## config.mk

```make
export PLATFORM = ihp-sg13g2
export DESIGN_NAME = bin_to_bcd_seq
export DESIGN_NICKNAME = d
export VERILOG_FILES = /design/src/rtl/bcd_pkg.sv /design/src/rtl/bcd_dabble_stage.sv /design/src/rtl/bin_to_bcd_seq.sv
export SDC_FILE = /design/constraint.sdc
export NUM_CORES = 1
export LEC_CHECK = 0
export BUFFER_PORTS_ARGS = -buffer_cell sg13g2_buf_2
export CAP_MARGIN = 0
export CORE_UTILIZATION = 53
export DETAILED_ROUTE_END_ITERATION = 12
export GPL_ROUTABILITY_DRIVEN = 0
export PLACE_DENSITY = 0.75
export SETUP_SLACK_MARGIN = 0.15
export SLEW_MARGIN = 20
export SYNTH_ARGS = -nofsm -noshare
export SYNTH_HDL_FRONTEND = slang
export SYNTH_SLANG_ARGS = --single-unit
```

## constraint.sdc

```tcl
create_clock -name clk -period 1.11 [get_ports clk]
set_input_delay 0.111 -clock clk [delete_from_list [all_inputs] [get_ports clk]]
set_output_delay 0.111 -clock clk [all_outputs]
set_load 0.1 [all_outputs]
```

## src/rtl/bcd_pkg.sv

```systemverilog
// Shared types and constant helpers for the sequential binary-to-BCD converter.
// Digit-count helpers serve both elaboration sizing checks and the output formatter.
package bcd_pkg;

    typedef enum logic [1:0] {
        IDLE  = 2'd0,
        SHIFT = 2'd1,
        DONE  = 2'd2
    } bcd_state_t;

    // Upper bound on DIGITS so the significant-digit helper can take a fixed-width vector.
    localparam int BCD_MAX_DIGITS = 32;

    // Smallest d with 10^d >= 2^width, i.e. enough digits for any width-bit magnitude.
    function automatic int bcd_min_digits(input int width);
        logic [255:0] limit;
        logic [255:0] pow10;
        int d;
        limit = 256'd1 << width;
        pow10 = 256'd1;
        d = 0;
        while (pow10 < limit) begin
            pow10 = pow10 * 256'd10;
            d++;
        end
        return d;
    endfunction

    function automatic int bcd_sig_digits(input logic [4*BCD_MAX_DIGITS-1:0] bcd,
                                          input int digits);
        int n;
        n = 1;
        for (int i = 0; i < BCD_MAX_DIGITS; i++) begin
            if (i < digits && bcd[4*i +: 4] != 4'd0) begin
                n = i + 1;
            end
        end
        return n;
    endfunction

endpackage

```

## src/rtl/bcd_dabble_stage.sv

```systemverilog
// One BCD digit of the double-dabble correction: a nibble of 5 or more gets +3
// so that the following left shift carries correctly into the next decimal digit.
module bcd_dabble_stage (
    input  logic [3:0] nibble,
    output logic [3:0] adjusted
);

    always_comb begin
        adjusted = nibble;
        if (nibble >= 4'd5) begin
            adjusted = nibble + 4'd3;
        end
    end

endmodule

```

## src/rtl/bin_to_bcd_seq.sv

```systemverilog
// Iterative binary-to-BCD converter, one input bit per clock, with valid/ready on both
// sides, optional two's-complement input and a count of significant digits.
module bin_to_bcd_seq #(
    parameter int BIN_W  = 24,
    parameter int DIGITS = 8,
    parameter bit SIGNED = 1'b0
) (
    input  logic                         clk,
    input  logic                         rst,
    input  logic                         in_valid,
    output logic                         in_ready,
    input  logic [BIN_W-1:0]             in_bin,
    output logic                         out_valid,
    input  logic                         out_ready,
    output logic [4*DIGITS-1:0]          out_bcd,
    output logic                         out_neg,
    output logic [$clog2(DIGITS+1)-1:0]  out_ndigits,
    output logic                         busy
);

    import bcd_pkg::*;

    localparam int ACC_W = 4 * DIGITS;
    localparam int NDW   = $clog2(DIGITS + 1);
    localparam int CNT_W = $clog2(BIN_W + 1);
    localparam int MAG_W = SIGNED ? BIN_W - 1 : BIN_W;

    if (BIN_W < 2) begin : g_bad_width
        $error("bin_to_bcd_seq: BIN_W must be at least 2");
    end
    if (DIGITS > BCD_MAX_DIGITS) begin : g_too_many_digits
        $error("bin_to_bcd_seq: DIGITS exceeds BCD_MAX_DIGITS");
    end
    if (DIGITS < bcd_min_digits(MAG_W)) begin : g_too_few_digits
        $error("bin_to_bcd_seq: DIGITS too small for the input magnitude range");
    end

    bcd_state_t                  state;
    logic [BIN_W-1:0]            sreg;
    logic [BIN_W-1:0]            magnitude;
    logic                        neg;
    logic                        neg_next;
    logic [CNT_W-1:0]            cnt;
    logic [ACC_W-1:0]            acc;
    logic [ACC_W-1:0]            adj;
    logic [ACC_W-1:0]            acc_next;
    logic [4*BCD_MAX_DIGITS-1:0] acc_pad;
    logic [NDW-1:0]              ndigits_next;
    logic                        unused_top;

    for (genvar i = 0; i < DIGITS; i++) begin : g_digit
        bcd_dabble_stage u_stage (
            .nibble   (acc[4*i +: 4]),
            .adjusted (adj[4*i +: 4])
        );
    end

    // Negating the most-negative value wraps to 2^(BIN_W-1), which is exactly the magnitude wanted.
    always_comb begin
        neg_next  = SIGNED && in_bin[BIN_W-1];
        magnitude = in_bin;
        if (neg_next) begin
            magnitude = ~in_bin + 1'b1;
        end
    end

    // The top adjusted bit can never be set for a correctly sized DIGITS, so it is dropped.
    always_comb begin
        acc_next   = {adj[ACC_W-2:0], sreg[BIN_W-1]};
        unused_top = adj[ACC_W-1];
        acc_pad    = '0;
        acc_pad[ACC_W-1:0] = acc_next;
        ndigits_next = NDW'(bcd_sig_digits(acc_pad, DIGITS));
    end

    always_ff @(posedge clk) begin
        if (rst) begin
            state       <= IDLE;
            sreg        <= '0;
            acc         <= '0;
            cnt         <= '0;
            neg         <= 1'b0;
            in_ready    <= 1'b1;
            busy        <= 1'b0;
            out_valid   <= 1'b0;
            out_bcd     <= '0;
            out_neg     <= 1'b0;
            out_ndigits <= NDW'(1);
        end else begin
            case (state)
                IDLE: begin
                    if (in_valid && in_ready) begin
                        state    <= SHIFT;
                        sreg     <= magnitude;
                        neg      <= neg_next;
                        acc      <= '0;
                        cnt      <= CNT_W'(BIN_W);
                        in_ready <= 1'b0;
                        busy     <= 1'b1;
                    end
                end
                SHIFT: begin
                    acc  <= acc_next;
                    sreg <= {sreg[BIN_W-2:0], 1'b0};
                    cnt  <= cnt - 1'b1;
                    if (cnt == CNT_W'(1)) begin
                        state       <= DONE;
                        out_valid   <= 1'b1;
                        out_bcd     <= acc_next;
                        out_neg     <= neg && (acc_next != '0);
                        out_ndigits <= ndigits_next;
                    end
                end
                DONE: begin
                    if (out_valid && out_ready) begin
                        state     <= IDLE;
                        out_valid <= 1'b0;
                        in_ready  <= 1'b1;
                        busy      <= 1'b0;
                    end
                end
                default: begin
                    state     <= IDLE;
                    out_valid <= 1'b0;
                    in_ready  <= 1'b1;
                    busy      <= 1'b0;
                end
            endcase
        end
    end

endmodule
```

== After elaboration in Yosys (flattened, before gate mapping) ==
Index checks and enable logic that the tools add are counted.
Cells by class
  equal/unequal tests: 6
  bitwise logic cells: 2
  add/subtract/negate cells: 9
  $lt $le $gt $ge: 8
  multiplexer cells: 33
  reduce and logical (&&, ||, !) cells: 16
Operators with widths (number)
  $pmux W32 S2: 1
  $mux W4: 13
  $pmux W24 S2: 1
  $ge A4 B3 Y1 const B: 8
  $mux W32: 1
  $add A4 B2 Y4 const B: 7
  $reduce_bool A4 Y1: 7
  $mux W24: 1
  $pmux W5 S2: 1
  $pmux W1 S3: 3
  $reduce_and A3 Y1: 3
  $mux W2: 4
  $ne A2 B2 Y1 const B: 3
  $pmux W2 S3: 1
  $eq A5 B1 Y1 const B: 1
  $mux W1: 5
  $mux W5: 1
  $sub A5 B1 Y5 const B: 1
  $reduce_and A2 Y1: 2
  $add A3 B2 Y3 const B: 1
  $mux W3: 1
  $eq A2 B1 Y1 const B: 1
  $eq A2 B2 Y1 const B: 1
  $logic_and A1 B1 Y1: 2
  3 further kinds: 4
Storage, ports and cells
  register bits: 102

== Logic depth before layout (Yosys ltp) ==
Gate-level depths: netlist (run 1).
  depth after elaboration: 10
  depth in mapped cells: 8

== Hierarchy ==
Synthesis (run 1) repeated with hierarchy kept, for this count alone.
Unflattened totals
  cells, all modules: 578
  area total of the unflattened synthesis: 9647.4 µm²
By module, submodules not included
  bin_to_bcd_seq: cells each 474, instances 1, area an instance 8501.0 µm², seq. area each 4996.9 µm²
  bcd_dabble_stage: cells each 13, instances 8, area an instance 143.3 µm², seq. area each 0.0 µm²

== Least setup slack after synthesis (run 1) ==
Ideal clock, no wire load.
  kind: register to register
  from: register in_ready
  to: register cnt[1]
  cell stages (with the launch flop): 7
  arrival time: 1.116 ns
  setup time: 0.126 ns
  path buffers: 2
  clock period less this slack: 1.242 ns
  slack: -0.132 ns
  path through: dfrbpq_1 -> a21oi_1 -> or2_1 -> buf_2 -> buf_2 -> o21ai_1 -> a21oi_1
Between the ends
  word-level cells in the longest chain between the ends: 3
Ends and longest elaborated chain
  start: declaration: RTL line bin_to_bcd_seq.sv:11  | output logic in_ready,
  start signal: assignment: RTL line bin_to_bcd_seq.sv:83  | in_ready <= 1'b1;
  start signal: assignment: RTL line bin_to_bcd_seq.sv:98  | in_ready <= 1'b0;
  start signal: assignment: RTL line bin_to_bcd_seq.sv:118  | in_ready <= 1'b1;
  $logic_and A1 B1 Y1: RTL line bin_to_bcd_seq.sv:92  | if (in_valid && in_ready) begin
  $ne A2 B2 Y1 (no source line)
  $reduce_and A2 Y1 (no source line)
  end signal: assignment: RTL line bin_to_bcd_seq.sv:97  | cnt <= CNT_W'(BIN_W);
  end signal: assignment: RTL line bin_to_bcd_seq.sv:105  | cnt <= cnt - 1'b1;
  end: declaration: RTL line bin_to_bcd_seq.sv:43  | logic [CNT_W-1:0] cnt;
No other way between the ends.
A chain may end at the register's enable or synchronous reset.

== Worst setup path after layout (run 1) ==
  from: register cnt[1]
  to: register out_ndigits[1]
Between the ends
  word-level cells in the longest chain between the ends: 2
Ends and longest elaborated chain
  $eq A5 B1 Y1: RTL line bin_to_bcd_seq.sv:106  | if (cnt == CNT_W'(1)) begin
  $reduce_and A2 Y1 (no source line)
  end signal: assignment: RTL line bin_to_bcd_seq.sv:111  | out_ndigits <= ndigits_next;
  end: declaration: RTL line bin_to_bcd_seq.sv:17  | output logic [$clog2(DIGITS+1)-1:0] out_ndigits,
No other way between the ends.

==> results of run 1 <==
-- metal layers --
layer   track usage [%]  vias to the layer above
Metal1                -                     2781
Metal2             24.6                     2618
Metal3             14.5                      243
Metal4            0.154                        2
Metal5                0                        -
-- state kept, by name (all words and copies together), names as in the netlist --
signal and cells:
out_valid 1, in_ready 1, cnt 5, busy 1, out_bcd 32, acc 32, out_ndigits 4, sreg 24
state 2
-- synthesized netlist by cell type, types with 6 or more instances --
cell type and count:
a22oi_1 27, buf_1 22, nand3_1 8, xnor2_1 9
nor2_1 94, a21oi_1 118, or2_1 6, buf_2 33
nand2_1 120, nor3_1 24, buf_4 9, dfrbpq_1 102
o21ai_1 32, inv_1 9
-- cells in the final DEF, fill, tap and decap left out, drive strengths merged, types with 6 or more instances in the layout --
master	netlist	layout
mux2	6	6
xnor2	9	9
nand2	120	120
buf	65	243
nor2	95	95
or2	6	6
nor3	24	24
a22oi	27	27
nand3	8	8
o21ai	32	32
nor2b	6	6
tiehi	1	102
dfrbpq	102	102
inv	9	19
a21oi	119	119
-- final timing paths --
check / cells after the start / slack [ps] / endpoint
worst min register to register: 2 / 290 / out_bcd[25]$_SDFFE_PP0P_
worst max-delay path: 8 / -100 / out_ndigits[1]$_SDFFE_PP0P_
worst max register to register: 8 / -100 / out_ndigits[1]$_SDFFE_PP0P_
worst min-delay path: 5 / 20 / sreg[11]$_SDFFE_PP0P_
-- through the flow --
stage | area (µm²) | util, % | hold slack, ps | power [mW] | setup TNS (ps)
after floorplan | 11100 | - | 225 | 5.83 | 0
after global placement | 11800 | 65.4 | 284 | 5.96 | -71.3
after detailed placement | 11800 | 65.4 | 285 | 5.98 | -207
after CTS | 13400 | 74.4 | 0.329 | 8.40 | -83.3
after global routing | 14600 | 80.7 | -1.38 | 9.08 | -3970
final | 14600 | 80.7 | 16.9 | 8.83 | -1480
-- final cells by class --
class / instances / area (µm²) / area share, %
Clock inverter: 10 / 54.4 / 0.374
Sequential cell: 102 / 5010 / 34.4
Timing Repair Buffer: 230 / 3380 / 23.2
Clock buffer: 17 / 392 / 2.69
Multi-Input combinational cell: 480 / 4920 / 33.8
Tie cell: 103 / 748 / 5.14
Inverter: 9 / 49.0 / 0.337
-- worst max-delay path, delay by kind of cell, from the launching register on --
family	cells	cell delay [ps]
AND/OR/NAND/NOR	5	620
buffers and inverters	2	190
flip-flops	1	180
AO/OA/AOI/OAI	1	90
-- power breakdown --
| group | switching (mW) | internal (mW) |
|---|---|---|
| clock | 0.964 | 1.12 |
| combinational | 0.699 | 0.867 |
| sequential | 0.0656 | 5.12 |
| total | 1.73 | 7.10 |
-- repair_timing --
action | 4_1_cts | 5_1_grt
pin swaps | 46 | 40
hold buffers | 2 | 2
setup buffers | 33 | 13
endpoints found under the setup margin | 92 | 102
hold endpoints to repair | 2 | 2
gates resized for setup | 133 | 130
-- kinds of logic after synthesis --
group / synth area share [%]
buffers and inverters: 6.90
muxes: 1.12
DFF: 50.4
and+or+nand+nor: 22.5
xor gates and xnor gates: 1.32
AOI/OAI and AO/OA: 17.6
other: 0.146
==> flow_summary.toml, run 1 <==
[worst_setup_path]
cp_max_fo = 5
rr_startpoint = "cnt[1]$_SDFFE_PP0P_"
start_kind = "register"
worstSetupPathType = "reg -> reg"
crit_path_end_kind = "register"
slowest_stage = "dfrbpq_1"
cp_cell_sequence = "nand2b_1 > nor4_2 > nand2_2 > buf_8 > buf_1 > and2_1 > nor3_1 > a21oi_2"
cp.required_ps = 1330
critPathMaxStageDelay_ps = 180
critPathLaunch = "cnt[1]$_SDFFE_PP0P_"
cp_data_arrival_time_ps = 1430

[layout]
fill_cells = 657
syn2layout_area_growth_pct = 46.8
drive_gt1_share_pct = 34.5
final_cells = 951
antenna_cells = 0
nets = 971

[placed_design]
dp_hpwl_um = 14700
dpl.cell_count = 874
port_buffers = 66
pre_cts_slack_ps = -38.9

[timing]
drv_fanout = 1
fin_ws_ps = -96.4
maxSlewViolCount = 0
final_hold_viol_count = 0
post-route-min-period_ps = 1210
maxSlewHeadroom_pct = 89.6
fmax_mhz = 829
setup_viol = 34
rsz0062_at_grt = "true"
post-route-period-util_pct = 109
worst_pin_slew_ps = 260
fin_skew_ps = 6.36

[routing]
metal4_length_um = 1560
drc = 0
first_iter_violations = 386
via_count = 5644
via_per_inst = 5.93
wl_um = 24000
wl_metal2_um = 13100
detail-route-antenna-nets = 0
top_layer_used = "Metal5"
wl_per_cell_um = 25.3
routed-wl-metal3_um = 9410
dr.pass1.iters = 5

[global_route]
grtUsageTotal_pct = 9.55
grt_pass1_vias = 5274
grt_pass1_wl_um = 32900
antenna_found_initial = 0
grt_max_degree = 17
gr-total-overflow = 0

[run_status]
status = "finished with violations"
violations = "max-fanout violations, negative setup slack"

[power_and_ir_drop]
total_leakage_power_nw = 355
ir_drop_mv = 9.28
power.density_nw_per_um2 = 607

[floorplanning]
die_h_um = 172
die_w_um = 172
initial_utilization_pct = 55.0
num_io_pins = 68
rows = 35
die-area_um2 = 29500
n_tap_cell = 0
coreArea_um2 = 18000

[clock_tree]
clockBufferDepth = 2
clk_pin_slew_ps = 40
numCtsBuffers = 17
cts_sinks = 102
htree_levels = 4
cts_tree = "built"
root_buffer = "buf_4"
clock_latency_ps = 340

[yosys]
synth_top_area_share_pct = 50.4
yosysUniqueCellTypes = 33
synthTopCellsByArea = "dfrbpq_1, a21oi_1, nand2_1, nor2_1, buf_2"
ys_seq_area_share_pct = 50.4
synth_flop_cell = "dfrbpq_1"
yosysTopAreaCell = "dfrbpq_1"
avgSynthCellArea_um2 = 15.1
synthCells = 658
netlist_area_um2 = 9910
ys_seq_elements = 102
yosysWarnings = 1

[min_path]
hold_class = "in -> reg"
hold_start = "in_bin[11]"

[flow_run]
cap_violations = 0
Power figures use the tool's default switching activity.
==> inputs of run 2 (changes only) <==
Settings changed: GPL_TIMING_DRIVEN set to 0.
==> flow_summary.toml, run 2 (synthesis gave the netlist of run 1 again) <==
[clock_tree]
clock_latency_ps = 350
cts_sinks = 102
clk_pin_slew_ps = 40
cts_tree = "built"
numCtsBuffers = 17
clockBufferDepth = 2
htree_levels = 4
root_buffer = "buf_4"

[min_path]
hold_depth = 5
whs_endpoint = "sreg[7]$_SDFFE_PP0P_"
hold_class = "in -> reg"
hold_start = "in_bin[7]"

[routing]
first_iter_violations = 559
detail-route-antenna-nets = 0
drc = 0
via_per_inst = 6.53
dr.pass1.iters = 4
wl_per_cell_um = 33.4
via_count = 6500
wl_um = 33200

[layout]
top_regs = "acc x32, out_bcd x32, sreg x24"
syn2layout_area_growth_pct = 65.0
drive_gt1_share_pct = 43.0
nets = 1010
final_common_cell = "tiehi"
final_cell_mix = "tiehi, buf_2, dfrbpq_1"
antenna_cells = 0
final_cells = 995

[timing]
final_hold_viol_count = 0
fin_hold_ws_ps = 6.73
post-route-period-util_pct = 121
maxSlewViolCount = 0
fin_skew_ps = 11.7
rsz0062_at_grt = "true"
fin_ws_ps = -235
drv_fanout = 1
fmax_mhz = 744
fin_setup_tns_ps = -10340
worst_pin_slew_ps = 317
post-route-min-period_ps = 1340
maxSlewHeadroom_pct = 87.4
setup_viol = 100

[run_status]
violations = "max-fanout violations, negative setup slack"
status = "finished with violations"

[floorplanning]
die_h_um = 172
coreArea_um2 = 18000
n_tap_cell = 0
die_w_um = 172
rows = 35
num_io_pins = 68
initial_utilization_pct = 55.0
die-area_um2 = 29500

[worst_setup_path]
cp_data_arrival_time_ps = 1570
r2r_end = "acc[12]$_SDFFE_PP0P_"
reg2reg_slack_ps = -230
rr_startpoint = "acc[8]$_SDFFE_PP0P_"
cp.required_ps = 1330
cp_max_fo = 5
crit_path_end_kind = "register"
reg2reg_depth = 11
start_kind = "register"
worstSetupPathType = "reg -> reg"

[global_route]
grt_pass1_vias = 6000
grtUsageTotal_pct = 12.6
antenna_found_initial = 0
grt_pass1_wl_um = 42000
grt_max_degree = 17
gr-total-overflow = 0

[power_and_ir_drop]
power.density_nw_per_um2 = 578
ir_drop_mv = 8.12
total_leakage_power_nw = 312

[placed_design]
port_buffers = 65
dpl.cell_count = 872
dp_hpwl_um = 16200

[flow_run]
cap_violations = 0
-- run 2: cell count changes in the layout (fill, tap and decap cells not counted), moves of 8 or more --
| cell | change |
|---|---|
| nand2_1 | -32 |
| buf_16 | +28 |
| a21oi_2 | +14 |
| a21oi_1 | -14 |
| buf_8 | +8 |
| nand2_2 | +32 |
-- run 2: power by group --
group | total (mW) | internal, mW | switching, mW
clock | 2.22 | 1.17 | 1.05
combinational | 2.05 | 1.17 | 0.878
sequential | 5.20 | 5.12 | 0.0767
total | 9.46 | 7.46 | 2.00
-- run 2: per-layer routing --
metal | track usage, % | routed length (µm) | vias up
Metal4 | 1.11 | 3960 | 12
Metal3 | 18.4 | 12900 | 550
Metal5 | 0.110 | 70 | -
Metal1 | - | - | 2857
Metal2 | 32.5 | 16400 | 3081
-- run 2: worst max-delay path by stage --
stage / startpoint / endpoint / cells after the start
final: acc[8]$_SDFFE_PP0P_ / acc[12]$_SDFFE_PP0P_ / 11
after global routing: acc[17]$_SDFFE_PP0P_ / out_ndigits[2]$_SDFFE_PP0P_ / 6
after CTS: acc[14]$_SDFFE_PP0P_ / out_ndigits[2]$_SDFFE_PP0P_ / 8
after detailed placement: state[0]$_SDFFE_PP0P_ / cnt[1]$_SDFFE_PP0P_ / 10
after global placement: acc[16]$_SDFFE_PP0P_ / out_ndigits[2]$_SDFFE_PP0P_ / 7
after floorplan: acc[16]$_SDFFE_PP0P_ / out_ndigits[1]$_SDFFE_PP0P_ / 7
-- run 2: critical path, cell delays in order, from the launching register on --
cell,delay [ps]
dfrbpq_2,190
buf_8,80
o21ai_1,190
buf_1,140
buf_1,80
buf_1,60
buf_1,60
buf_1,60
buf_2,70
xnor2_1,110
a22oi_1,100
nor2_2,80
-- run 2: layout make-up --
type	count	area, µm²
inverter	9	49.0
buffer	65	1430
clock inverter	10	54.4
clock buffer	22	428
tie	103	748
multi-input combinational	480	5150
sequential	102	5020
timing repair buffer	204	3490
fill	442	1680
-- run 2: timing repair --
action                                  in CTS  in global routing
cloned                                       0                  0
pin swaps                                   85                 69
hold buffers                                 6                  1
hold endpoints to repair                     6                  1
endpoints found under the setup margin      99                102
resized for setup                          276                133
setup buffers                               62                 22
-- run 2: per-stage QoR --
step           worst slack [ps]  util, %  cell area (µm²)  power [mW]
6_report                   -235     90.7            16400        9.46
5_1_grt                    -346     90.7            16400        9.66
4_1_cts                   -97.9     84.8            15300        8.98
3_5_place_dp               -694     66.7            12000        6.10
3_3_place_gp               -234     64.8            11700        6.00
2_1_floorplan              60.4        -            11100        5.83
==> inputs of run 3 (changes only) <==
Settings changed: BUFFER_PORTS_ARGS -buffer_cell sg13g2_buf_2 to -buffer_cell sg13g2_buf_4.
==> flow_summary.toml, run 3 (synthesis gave the netlist of run 1 again) <==
[run_status]
status = "finished with violations"
violations = "max-fanout violations, negative setup slack"

[timing]
final_hold_viol_count = 0
fin_skew_ps = 13.6
setup_viol = 100
fin_ws_ps = -325
post-route-period-util_pct = 129
maxSlewHeadroom_pct = 87.1
fin_setup_tns_ps = -18290
worst_pin_slew_ps = 323
drv_fanout = 1
rsz0062_at_grt = "true"
maxSlewViolCount = 0
fmax_mhz = 697
post-route-min-period_ps = 1430

[clock_tree]
numCtsBuffers = 17
clockBufferDepth = 2
root_buffer = "buf_4"
cts_sinks = 102
cts_tree = "built"
htree_levels = 4
clk_pin_slew_ps = 40
clock_latency_ps = 350

[worst_setup_path]
crit_path_end_kind = "register"
cp_data_arrival_time_ps = 1620
worstSetupPathType = "reg -> reg"
cp_max_fo = 8
start_kind = "register"
cp.required_ps = 1290
reg2reg_slack_ps = -320

[floorplanning]
rows = 35
n_tap_cell = 0
initial_utilization_pct = 55.0
coreArea_um2 = 18000
die_w_um = 172
die-area_um2 = 29500
die_h_um = 172
num_io_pins = 68

[global_route]
grt_max_degree = 17
gr-total-overflow = 0
grt_pass1_vias = 5717
grtUsageTotal_pct = 12.3
grt_pass1_wl_um = 40600
antenna_found_initial = 0

[placed_design]
placed_area_um2 = 12400
dp_hpwl_um = 16300
port_buffers = 65
pre_cts_slack_ps = -708

[layout]
final_cell_mix = "tiehi, dfrbpq_1, a21oi_2"
drive_gt1_share_pct = 41.6
top_regs = "acc x32, out_bcd x32, sreg x24"
syn2layout_area_growth_pct = 66.9
postLayoutCellArea_um2 = 16500
utilization_pct = 91.7
final_common_cell = "tiehi"
nets = 1004
antenna_cells = 0

[routing]
via_count = 6470
dr.pass1.iters = 5
wl_per_cell_um = 34.3
first_iter_violations = 616
wl_metal2_um = 16200
via_per_inst = 6.58
metal4_length_um = 4320
drc = 0
wl_um = 33700
detail-route-antenna-nets = 0
top_layer_used = "Metal5"
routed-wl-metal3_um = 13000

[flow_run]
cap_violations = 0

[power_and_ir_drop]
ir_drop_mv = 22.2
power.density_nw_per_um2 = 567
total_leakage_power_nw = 310

[min_path]
hold_class = "in -> reg"
-- run 3: layout make-up --
type / count / area [µm²]
Inverter: 9 / 49.0
Fill cell: 414 / 1490
Timing Repair Buffer: 198 / 3770
Sequential cell: 102 / 5010
Clock buffer: 17 / 392
Tie cell: 103 / 748
Buffer: 65 / 1400
Clock inverter: 10 / 54.4
Multi-Input combinational cell: 480 / 5120
-- run 3: what timing repair did --
item	CTS	global route
endpoints found under the hold margin	6	13
hold buffers	6	13
setup buffers	35	31
gates resized for setup	278	102
setup endpoints to repair	99	102
pin swaps	66	63
-- run 3: worst paths after layout --
path	start	cells after the start	end
setup / recovery	cnt[1]$_SDFFE_PP0P_	9	out_bcd[30]$_SDFFE_PP0P_
hold / removal	in_bin[2]	5	sreg[2]$_SDFFE_PP0P_
setup reg to reg	cnt[1]$_SDFFE_PP0P_	9	out_bcd[30]$_SDFFE_PP0P_
hold reg to reg	out_bcd[18]$_SDFFE_PP0P_	2	out_bcd[18]$_SDFFE_PP0P_
-- run 3: metal layers --
layer | vias to the layer above | global-route usage [%]
Metal4 | 25 | 0.846
Metal5 | - | 0
Metal3 | 591 | 17.6
Metal2 | 3019 | 32.3
Metal1 | 2835 | -
-- run 3: critical path, cell delays in order (launching register included) --
cell and delay, ps:
dfrbpq_2 190, nand2b_1 110, nor4_2 230, buf_1 150
and2_1 120, buf_8 100, buf_16 80, buf_16 70
nor2_1 40, nor3_1 160
-- run 3: where the power goes --
group | total, mW | internal [mW] | switching [mW]
Sequential | 5.19 | 5.12 | 0.0758
Clock | 2.16 | 1.12 | 1.04
Combinational | 2.02 | 1.14 | 0.883
-- run 3: through the flow --
step,instances,hold WS (ps),total power [mW]
after floorplan,759,225,5.83
after global placement,824,286,6.03
after detailed placement,872,290,6.13
after CTS,940,0.333,8.85
after global routing,984,1.74,9.58
final,984,21.3,9.38
